--- config.mk ---
export PLATFORM = ihp-sg13g2
export DESIGN_NAME = mult_div_ctrl_flat
export DESIGN_NICKNAME = d
export VERILOG_FILES = /design/src/rtl/mult_div_pkg.sv /design/src/rtl/mult_div_ctrl_if.sv /design/src/rtl/mult_div_special.sv /design/src/rtl/mult_div_ctrl.sv /design/src/flat_wrapper.sv
export SDC_FILE = /design/constraint.sdc
export NUM_CORES = 1
export LEC_CHECK = 0
export BUFFER_PORTS_ARGS = -buffer_cell sg13g2_buf_1
export CAP_MARGIN = 5
export CORE_ASPECT_RATIO = 1.75
export CORE_MARGIN = 35
export CORE_UTILIZATION = 45
export CTS_CLUSTER_SIZE = 4
export DETAILED_ROUTE_END_ITERATION = 16
export GPL_TIMING_DRIVEN = 0
export PLACE_DENSITY_LB_ADDON = 0.05
export SETUP_SLACK_MARGIN = 0.02
export SLEW_MARGIN = 30
export SYNTH_ARGS = -nofsm -noshare
export SYNTH_HDL_FRONTEND = slang
export SYNTH_SLANG_ARGS = --single-unit
--- constraint.sdc ---
create_clock -name clk -period 1.43 [get_ports clk]
set_clock_uncertainty 0.05 [all_clocks]
set_input_delay 0.143 -clock clk [delete_from_list [all_inputs] [get_ports clk]]
set_output_delay 0.143 -clock clk [all_outputs]
set_load 0.005 [all_outputs]
--- src/rtl/mult_div_pkg.sv ---
// Shared types and constants for the RV32M multiply/divide sequencer.
// RV32M funct3 decode, controller states and the divide special-case constants.
package mult_div_pkg;

    typedef enum logic [2:0] {
        F3_MUL    = 3'b000,
        F3_MULH   = 3'b001,
        F3_MULHSU = 3'b010,
        F3_MULHU  = 3'b011,
        F3_DIV    = 3'b100,
        F3_DIVU   = 3'b101,
        F3_REM    = 3'b110,
        F3_REMU   = 3'b111
    } funct3_e;

    typedef enum logic [2:0] {
        S_IDLE     = 3'd0,
        S_MUL_WAIT = 3'd1,
        S_DIV_WAIT = 3'd2,
        S_RESULT   = 3'd3,
        S_DRAIN    = 3'd4
    } state_e;

    // RISC-V mandated results: x/0 gives all ones, INT_MIN/-1 overflows back to INT_MIN.
    localparam logic [31:0] MULDIV_DIV0_QUOT = 32'hFFFF_FFFF;
    localparam logic [31:0] MULDIV_INT_MIN   = 32'h8000_0000;
    localparam logic [31:0] MULDIV_NEG_ONE   = 32'hFFFF_FFFF;

endpackage

--- src/rtl/mult_div_ctrl_if.sv ---
// Bundle of RS, multiplier, divider and CDB signals around the mult/div sequencer.
// master is the sequencer side; slave is the surrounding pipeline and arithmetic units.
interface mult_div_ctrl_if #(
    parameter int TAG_W = 2
);

    logic             flush;
    logic             comp_issue;
    logic [31:0]      instr_in;
    logic [TAG_W-1:0] tag_dest_in;
    logic [31:0]      data_A_in;
    logic [31:0]      data_B_in;
    logic             resp;

    logic             mul_start;
    logic             mul_a_signed;
    logic             mul_b_signed;
    logic             mul_done;
    logic [63:0]      mul_product;

    logic             div_start;
    logic             div_signed;
    logic             div_done;
    logic [31:0]      div_quot;
    logic [31:0]      div_rem;

    logic [31:0]      op_a;
    logic [31:0]      op_b;

    logic             cdb_req;
    logic             cdb_gnt;
    logic             cdb_valid;
    logic [TAG_W-1:0] cdb_tag;
    logic [31:0]      cdb_data;

    modport master (
        input  flush, comp_issue, instr_in, tag_dest_in, data_A_in, data_B_in,
        input  mul_done, mul_product, div_done, div_quot, div_rem, cdb_gnt,
        output resp, mul_start, mul_a_signed, mul_b_signed, div_start, div_signed,
        output op_a, op_b, cdb_req, cdb_valid, cdb_tag, cdb_data
    );

    modport slave (
        output flush, comp_issue, instr_in, tag_dest_in, data_A_in, data_B_in,
        output mul_done, mul_product, div_done, div_quot, div_rem, cdb_gnt,
        input  resp, mul_start, mul_a_signed, mul_b_signed, div_start, div_signed,
        input  op_a, op_b, cdb_req, cdb_valid, cdb_tag, cdb_data
    );

endinterface

--- src/rtl/mult_div_special.sv ---
// Divide special cases resolved without the divider: divide-by-zero and signed overflow.
// Purely combinational; only meaningful when funct3 selects a divide/remainder op.
module mult_div_special
    import mult_div_pkg::*;
(
    input  funct3_e     funct3_i,
    input  logic [31:0] a_i,
    input  logic [31:0] b_i,
    output logic        is_special_o,
    output logic [31:0] special_result_o
);

    logic div_op;
    logic rem_op;
    logic signed_op;
    logic div_by_zero;
    logic overflow;

    assign div_op      = funct3_i[2];
    assign rem_op      = funct3_i[1];
    assign signed_op   = !funct3_i[0];
    assign div_by_zero = div_op && (b_i == '0);
    assign overflow    = div_op && signed_op && (a_i == MULDIV_INT_MIN) && (b_i == MULDIV_NEG_ONE);

    always_comb begin
        is_special_o     = div_by_zero || overflow;
        special_result_o = '0;
        if (div_by_zero) begin
            special_result_o = rem_op ? a_i : MULDIV_DIV0_QUOT;
        end else if (overflow) begin
            special_result_o = rem_op ? '0 : a_i;
        end
    end

endmodule

--- src/rtl/mult_div_ctrl.sv ---
// Sequencer between the mult/div reservation station and the multi-cycle mul/div units.
// One op in flight: decode, start the unit (or resolve locally), win the CDB, retire.
module mult_div_ctrl
    import mult_div_pkg::*;
#(
    parameter  int ROB_DEPTH = 4,
    localparam int TAG_W     = $clog2(ROB_DEPTH)
) (
    input logic             clk,
    input logic             rst,
    mult_div_ctrl_if.master bus
);

    state_e           state_q, state_d;
    funct3_e          funct3_q, funct3_d;
    funct3_e          funct3_in;
    logic [TAG_W-1:0] tag_q, tag_d;
    logic [31:0]      op_a_q, op_a_d;
    logic [31:0]      op_b_q, op_b_d;
    logic [31:0]      result_q, result_d;
    logic             start_q, start_d;
    logic             drain_div_q, drain_div_d;
    logic             mul_a_signed_q, mul_a_signed_d;
    logic             mul_b_signed_q, mul_b_signed_d;
    logic             div_signed_q, div_signed_d;
    logic             is_special;
    logic [31:0]      special_result;
    logic             cdb_req_w;
    logic             unused_instr_bits;

    assign funct3_in         = funct3_e'(bus.instr_in[14:12]);
    assign unused_instr_bits = ^{bus.instr_in[31:15], bus.instr_in[11:0]};

    mult_div_special u_special (
        .funct3_i         (funct3_in),
        .a_i              (bus.data_A_in),
        .b_i              (bus.data_B_in),
        .is_special_o     (is_special),
        .special_result_o (special_result)
    );

    always_comb begin
        // NOTE: every _d starts from its _q (or an explicit 0), so no branch below can infer a latch.
        state_d        = state_q;
        funct3_d       = funct3_q;
        tag_d          = tag_q;
        op_a_d         = op_a_q;
        op_b_d         = op_b_q;
        result_d       = result_q;
        start_d        = 1'b0;
        drain_div_d    = drain_div_q;
        mul_a_signed_d = mul_a_signed_q;
        mul_b_signed_d = mul_b_signed_q;
        div_signed_d   = div_signed_q;

        case (state_q)
            S_IDLE: begin
                if (bus.comp_issue && !bus.flush) begin
                    funct3_d       = funct3_in;
                    tag_d          = bus.tag_dest_in;
                    op_a_d         = bus.data_A_in;
                    op_b_d         = bus.data_B_in;
                    mul_a_signed_d = funct3_in inside {F3_MUL, F3_MULH, F3_MULHSU};
                    mul_b_signed_d = funct3_in inside {F3_MUL, F3_MULH};
                    div_signed_d   = funct3_in inside {F3_DIV, F3_REM};
                    if (!funct3_in[2]) begin
                        state_d = S_MUL_WAIT;
                        start_d = 1'b1;
                    end else if (is_special) begin
                        state_d  = S_RESULT;
                        result_d = special_result;
                    end else begin
                        state_d = S_DIV_WAIT;
                        start_d = 1'b1;
                    end
                end
            end
            // A flush during the start cycle means the unit never saw a start, so nothing to drain.
            S_MUL_WAIT: begin
                if (bus.flush) begin
                    state_d     = (start_q || bus.mul_done) ? S_IDLE : S_DRAIN;
                    drain_div_d = 1'b0;
                end else if (bus.mul_done) begin
                    result_d = (funct3_q == F3_MUL) ? bus.mul_product[31:0] : bus.mul_product[63:32];
                    state_d  = S_RESULT;
                end
            end
            S_DIV_WAIT: begin
                if (bus.flush) begin
                    state_d     = (start_q || bus.div_done) ? S_IDLE : S_DRAIN;
                    drain_div_d = 1'b1;
                end else if (bus.div_done) begin
                    result_d = funct3_q[1] ? bus.div_rem : bus.div_quot;
                    state_d  = S_RESULT;
                end
            end
            S_RESULT: begin
                if (bus.flush || bus.cdb_gnt) state_d = S_IDLE;
            end
            S_DRAIN: begin
                if (drain_div_q ? bus.div_done : bus.mul_done) state_d = S_IDLE;
            end
            default: state_d = S_IDLE;
        endcase
    end

    always_ff @(posedge clk) begin
        // NOTE: rst is synchronous, so it is tested inside the clocked block rather than in the sensitivity list.
        if (rst) begin
            state_q        <= S_IDLE;
            funct3_q       <= F3_MUL;
            tag_q          <= '0;
            op_a_q         <= '0;
            op_b_q         <= '0;
            result_q       <= '0;
            start_q        <= 1'b0;
            drain_div_q    <= 1'b0;
            mul_a_signed_q <= 1'b0;
            mul_b_signed_q <= 1'b0;
            div_signed_q   <= 1'b0;
        end else begin
            // NOTE: non-blocking assignments so every register updates from pre-edge values.
            state_q        <= state_d;
            funct3_q       <= funct3_d;
            tag_q          <= tag_d;
            op_a_q         <= op_a_d;
            op_b_q         <= op_b_d;
            result_q       <= result_d;
            start_q        <= start_d;
            drain_div_q    <= drain_div_d;
            mul_a_signed_q <= mul_a_signed_d;
            mul_b_signed_q <= mul_b_signed_d;
            div_signed_q   <= div_signed_d;
        end
    end

    // flush silences every request and pulse in the cycle it is asserted.
    assign cdb_req_w        = (state_q == S_RESULT) && !bus.flush;
    assign bus.cdb_req      = cdb_req_w;
    assign bus.cdb_valid    = cdb_req_w && bus.cdb_gnt;
    assign bus.resp         = cdb_req_w && bus.cdb_gnt;
    assign bus.mul_start    = start_q && (state_q == S_MUL_WAIT) && !bus.flush;
    assign bus.div_start    = start_q && (state_q == S_DIV_WAIT) && !bus.flush;
    assign bus.mul_a_signed = mul_a_signed_q;
    assign bus.mul_b_signed = mul_b_signed_q;
    assign bus.div_signed   = div_signed_q;
    assign bus.op_a         = op_a_q;
    assign bus.op_b         = op_b_q;
    assign bus.cdb_tag      = tag_q;
    assign bus.cdb_data     = result_q;

endmodule

--- src/flat_wrapper.sv ---
// flat-port wrapper written by rule: the top's interface ports become plain ports
module mult_div_ctrl_flat import mult_div_pkg::*;
#(
    parameter  int ROB_DEPTH = 4,
    localparam int TAG_W     = $clog2(ROB_DEPTH)
)
  (clk, rst, bus_flush, bus_comp_issue, bus_instr_in, bus_tag_dest_in, bus_data_A_in, bus_data_B_in, bus_mul_done, bus_mul_product, bus_div_done, bus_div_quot, bus_div_rem, bus_cdb_gnt, bus_resp, bus_mul_start, bus_mul_a_signed, bus_mul_b_signed, bus_div_start, bus_div_signed, bus_op_a, bus_op_b, bus_cdb_req, bus_cdb_valid, bus_cdb_tag, bus_cdb_data);
  mult_div_ctrl_if #(.TAG_W(2)) bus_i ();
  input logic clk;
  input logic rst;
  input wire logic [$bits(bus_i.flush)-1:0] bus_flush;
  input wire logic [$bits(bus_i.comp_issue)-1:0] bus_comp_issue;
  input wire logic [$bits(bus_i.instr_in)-1:0] bus_instr_in;
  input wire logic [$bits(bus_i.tag_dest_in)-1:0] bus_tag_dest_in;
  input wire logic [$bits(bus_i.data_A_in)-1:0] bus_data_A_in;
  input wire logic [$bits(bus_i.data_B_in)-1:0] bus_data_B_in;
  input wire logic [$bits(bus_i.mul_done)-1:0] bus_mul_done;
  input wire logic [$bits(bus_i.mul_product)-1:0] bus_mul_product;
  input wire logic [$bits(bus_i.div_done)-1:0] bus_div_done;
  input wire logic [$bits(bus_i.div_quot)-1:0] bus_div_quot;
  input wire logic [$bits(bus_i.div_rem)-1:0] bus_div_rem;
  input wire logic [$bits(bus_i.cdb_gnt)-1:0] bus_cdb_gnt;
  output wire logic [$bits(bus_i.resp)-1:0] bus_resp;
  output wire logic [$bits(bus_i.mul_start)-1:0] bus_mul_start;
  output wire logic [$bits(bus_i.mul_a_signed)-1:0] bus_mul_a_signed;
  output wire logic [$bits(bus_i.mul_b_signed)-1:0] bus_mul_b_signed;
  output wire logic [$bits(bus_i.div_start)-1:0] bus_div_start;
  output wire logic [$bits(bus_i.div_signed)-1:0] bus_div_signed;
  output wire logic [$bits(bus_i.op_a)-1:0] bus_op_a;
  output wire logic [$bits(bus_i.op_b)-1:0] bus_op_b;
  output wire logic [$bits(bus_i.cdb_req)-1:0] bus_cdb_req;
  output wire logic [$bits(bus_i.cdb_valid)-1:0] bus_cdb_valid;
  output wire logic [$bits(bus_i.cdb_tag)-1:0] bus_cdb_tag;
  output wire logic [$bits(bus_i.cdb_data)-1:0] bus_cdb_data;
  assign bus_i.flush = bus_flush;
  assign bus_i.comp_issue = bus_comp_issue;
  assign bus_i.instr_in = bus_instr_in;
  assign bus_i.tag_dest_in = bus_tag_dest_in;
  assign bus_i.data_A_in = bus_data_A_in;
  assign bus_i.data_B_in = bus_data_B_in;
  assign bus_i.mul_done = bus_mul_done;
  assign bus_i.mul_product = bus_mul_product;
  assign bus_i.div_done = bus_div_done;
  assign bus_i.div_quot = bus_div_quot;
  assign bus_i.div_rem = bus_div_rem;
  assign bus_i.cdb_gnt = bus_cdb_gnt;
  assign bus_resp = bus_i.resp;
  assign bus_mul_start = bus_i.mul_start;
  assign bus_mul_a_signed = bus_i.mul_a_signed;
  assign bus_mul_b_signed = bus_i.mul_b_signed;
  assign bus_div_start = bus_i.div_start;
  assign bus_div_signed = bus_i.div_signed;
  assign bus_op_a = bus_i.op_a;
  assign bus_op_b = bus_i.op_b;
  assign bus_cdb_req = bus_i.cdb_req;
  assign bus_cdb_valid = bus_i.cdb_valid;
  assign bus_cdb_tag = bus_i.cdb_tag;
  assign bus_cdb_data = bus_i.cdb_data;
  mult_div_ctrl #(.ROB_DEPTH(ROB_DEPTH)) u_core (.clk(clk), .rst(rst), .bus(bus_i));
endmodule
==> results by group <==
Floorplanning
  • Die area: 54070 um^2
  • Die Ht: 282.5 um
  • Ports: approximately 340
  • Core ar.: around 25000 um^2
  • Tapcells inserted: 0
  • Starting density of the core: 46.17%
  • Std cell rows: 55
  • Die W: between 150 and 200 um

Drt
  • Routed wire length: 43000 um
  • Final ANT Viol Nets: 0
  • DR WL Metal4: 1758 um
  • Vias per cell: 5.524
  • DRC viols: 0
  • Via count: about 7100
  • Routed len/inst: 33.36 um
  • Initial DRC Count: 450
  • WL Metal2: 22300 um
  • Metal3 wire length: 18940 um
  • First drt pass iteration count: 5

Critical path
  • CP Data Arrival Time: 1.58 ns
  • Critical path fanouts, max: 8
  • Worst-path cell chain: buf_8 > nand2b_2 > nor3_2 > a221oi_1 > nand3b_1 > a21oi_2 > buf_8 > buf_16 > buf_16 > o21ai_1 > a21oi_1
  • Setup CP Type: flip-flop to flip-flop
  • Crit-path max cell delay: 0.24 ns
  • Worst setup EP type: flip-flop
  • Buffer and inverter count on the worst path: 4
  • R2R Path End: u_core.bus.cdb_data[4]
  • Worst r2r path cells: 11
  • Critical-path top delay cell: a221oi_1
  • Worst path required time: 1.55 ns
  • Delay-heaviest family, CP: compound AO/OA/AOI/OAI gates
  • RR Startpoint: u_core.state_q[1]
  • Startpoint Class: flip-flop
  • FF-to-FF setup slack: -0.03 ns

Clock network
  • Num CTS Buffers: 17
  • Root buf cell: buf_8
  • Bufs on Longest Clock Path: 2
  • Clk pin slew, worst setup/hold paths: roughly 0.03 ns
  • CTS tree: built
  • Clock sinks: 109
  • Htree depth: 4
  • Worst skew pair latency: 0.30 ns

Timing
  • Setup repair after global routing missed its margin: yes
  • Worst Tran Pin Value: slightly below 0.3 ns
  • Max Slew Vio Count: 0
  • Fin crit period: 1.461 ns
  • Crit path setup slack, layout: -0.03073 ns
  • Final Hold Fails: 0
  • Max-fanout violation count: 1
  • Final period util: 102.1%
  • Setup TNS Final: -0.3837 ns
  • Max frequency: approximately 700 MHz
  • Max-slew headroom: between 80% and 90%
  • Setup Viol. Count Final: 25

Outcome
  • Violations in the final reports: fanout limit, setup timing
  • Status: finished, violations left

GRT
  • GRT Overall Usage: roughly a tenth
  • Initial antenna violation count: 0
  • Largest net degree at the start of global routing: 17
  • Vias in the first global route: 7201
  • Gr ovfl total: 0
  • Global-route wire length before repair: 59340 um

Logic synthesis
  • Unique masters post-synth: 35
  • Area of the mapped netlist: ~12000 um^2
  • Syn. warnings: 1
  • Cells after synthesis: 726
  • Number of synthesized register bits: 109
  • Mapped Avg Cell Area: around 16 um^2
  • Sequential area share after synthesis: 45.99%

Place
  • Post-DP Area: 14990 um^2
  • Port bufs: between 300 and 400
  • GP Congestion: 0.5912
  • Detail Placement HPWL: 36800 um

Final layout
  • Diode count: 0
  • Final net count: 1521
  • Fillers: 1264
  • Synthesis-to-layout area growth: 50.52%
  • Commonest non-fill, non-tap cell in the layout: buf_1
  • Proportion of layout cells with a drive suffix above 1: 11.64%
  • Post-route cell area: between 15000 and 20000 um^2
  • Commonest non-fill, non-tap cells in the layout: 381 x buf_1, 150 x nand2_1, 109 x tiehi, 108 x a21oi_1, 107 x dfrbpq_1
  • Multi-input logic area: between 5000 and 6000 um^2
  • Total area of sequential cells: 5343 um^2

Min path
  • Hold WC Path Type: input pin to flip-flop
  • HP Start: bus_data_A_in[11]
  • Hold path depth: 3
  • Hold path endpoint: u_core.bus.op_a[11]

Power and ir drop
  • Worst vdd ir: 22190 uV
  • Static Leakage: 593.6 nW
  • Pwr Density: 706.1 nW/um^2
  • Total power: 12.34 mW

Flow run
  • Maximum capacitance violations: 0
cell families (layout without fill, tap and decap cells):
kind of cell / Yosys count / count (layout) / synth area share, %
AOI/OAI and AO/OA: 190 / 190 / 16.19
xor gates and xnor gates: 1 / 1 / 0.1250
buffers and inverters: 93 / 548 / 7.345
DFF: 109 / 109 / 45.99
muxes: 65 / 65 / 10.16
other: 1 / 109 / 0.06251
and+or+nand+nor: 267 / 267 / 20.13
sequential cells by signal, summed over array words and instances (netlist names):
| name | count |
|---|---|
| u_core.bus.cdb_data | 32 |
| u_core.bus.op_a | 32 |
| u_core.bus.op_b | 32 |
| u_core.funct3_q | 3 |
| u_core.state_q | 3 |
| u_core.bus.cdb_tag | 2 |
| u_core.bus.div_signed | 1 |
| u_core.bus.mul_a_signed | 1 |
| u_core.bus.mul_b_signed | 1 |
| u_core.drain_div_q | 1 |
| u_core.start_q | 1 |
cell usage after synthesis:
library cell | number | area, um^2
nand2_1 | 150 | 1089
a21oi_1 | 119 | 1080
dfrbpq_1 | 109 | 5340
mux2_1 | 65 | 1179
nor2_1 | 35 | 254.0
o21ai_1 | 34 | 308.4
buf_1 | 32 | 232.2
inv_1 | 29 | 157.9
a221oi_1 | 23 | 333.8
buf_2 | 20 | 181.4
nor2b_1 | 14 | 127.0
nor3_2 | 13 | 212.3
a22oi_1 | 12 | 130.2
nand4_1 | 11 | 119.8
nor4_1 | 11 | 119.8
nor3_1 | 6 | 54.43
buf_4 | 5 | 72.58
buf_8 | 5 | 117.9
nor4_2 | 5 | 108.9
nand3b_1 | 4 | 50.80
and2_1 | 3 | 27.22
or2_1 | 3 | 27.22
and4_1 | 2 | 29.03
buf_16 | 2 | 90.72
nand2b_1 | 2 | 18.14
nand2b_2 | 2 | 29.03
or3_1 | 2 | 25.40
a21o_1 | 1 | 12.70
a21oi_2 | 1 | 14.52
nand2_2 | 1 | 10.89
nand3_1 | 1 | 9.072
nor2_2 | 1 | 10.89
or4_1 | 1 | 14.52
tiehi | 1 | 7.258
xnor2_1 | 1 | 14.52
where the power goes:
group          internal (mW)  total [mW]  switching (mW)
clock network           1.68        2.60           0.916
logic                   2.33        4.45            2.12
registers               5.07        5.29           0.228
repair_timing:
item / in CTS / in global routing
hold endpoints to repair: 45 / 1
resized for setup: 91 / 29
pin swaps: 23 / 27
setup buffers: 19 / 16
hold buffers: 45 / 1
endpoints found under the setup margin: 108 / 91
worst max path at each step:
| stage | start | depth (start not counted) | end |
|---|---|---|---|
| 3_5_place_dp | bus_data_B_in[27] | 10 | u_core.bus.cdb_data[23] |
| 2_1_floorplan | bus_data_A_in[1] | 10 | u_core.bus.cdb_data[0] |
| 3_3_place_gp | bus_data_B_in[27] | 9 | u_core.bus.cdb_data[23] |
| 4_1_cts | u_core.state_q[2] | 11 | u_core.bus.cdb_data[4] |
| 5_1_grt | u_core.state_q[1] | 11 | u_core.bus.cdb_data[4] |
| 6_report | u_core.state_q[1] | 11 | u_core.bus.cdb_data[4] |
tightest hold or removal path, delay by kind of cell:
kind            cells  cell delay [ns]
simple gates        1             0.04
buf+inv             1             0.09
compound gates      1             0.05
area by class of cell:
| class | count | share of cell area, % |
|---|---|---|
| inverter | 29 | 0.9759 |
| multi-input combinational | 523 | 31.87 |
| tie | 109 | 4.527 |
| clock buffer | 17 | 4.288 |
| sequential | 109 | 30.58 |
| buffer | 60 | 4.298 |
| timing repair buffer | 439 | 23.37 |
| clock inverter | 3 | 0.09344 |
per-layer routing:
metal | GRT usage (%) | vias up
Metal1 | - | 3636
Metal2 | 25.48 | 3272
Metal3 | 15.98 | 210
Metal4 | 0.3655 | 2
Metal5 | 0 | -
per-stage QoR:
stage | setup WS, ns | instances | hold slack, ns | utilization, %
after floorplan | 0.1039 | 834 | 0.1988 | -
final | -0.03073 | 1289 | 0.01328 | 69.49
after CTS | -0.05174 | 1274 | 0.00005312 | 68.28
after detailed placement | -0.5500 | 1192 | 0.2390 | 59.62
after global placement | -0.4124 | 1140 | 0.2340 | 58.12
after global routing | -0.1093 | 1289 | 0.008015 | 69.49
Power figures use the tool's default switching activity.
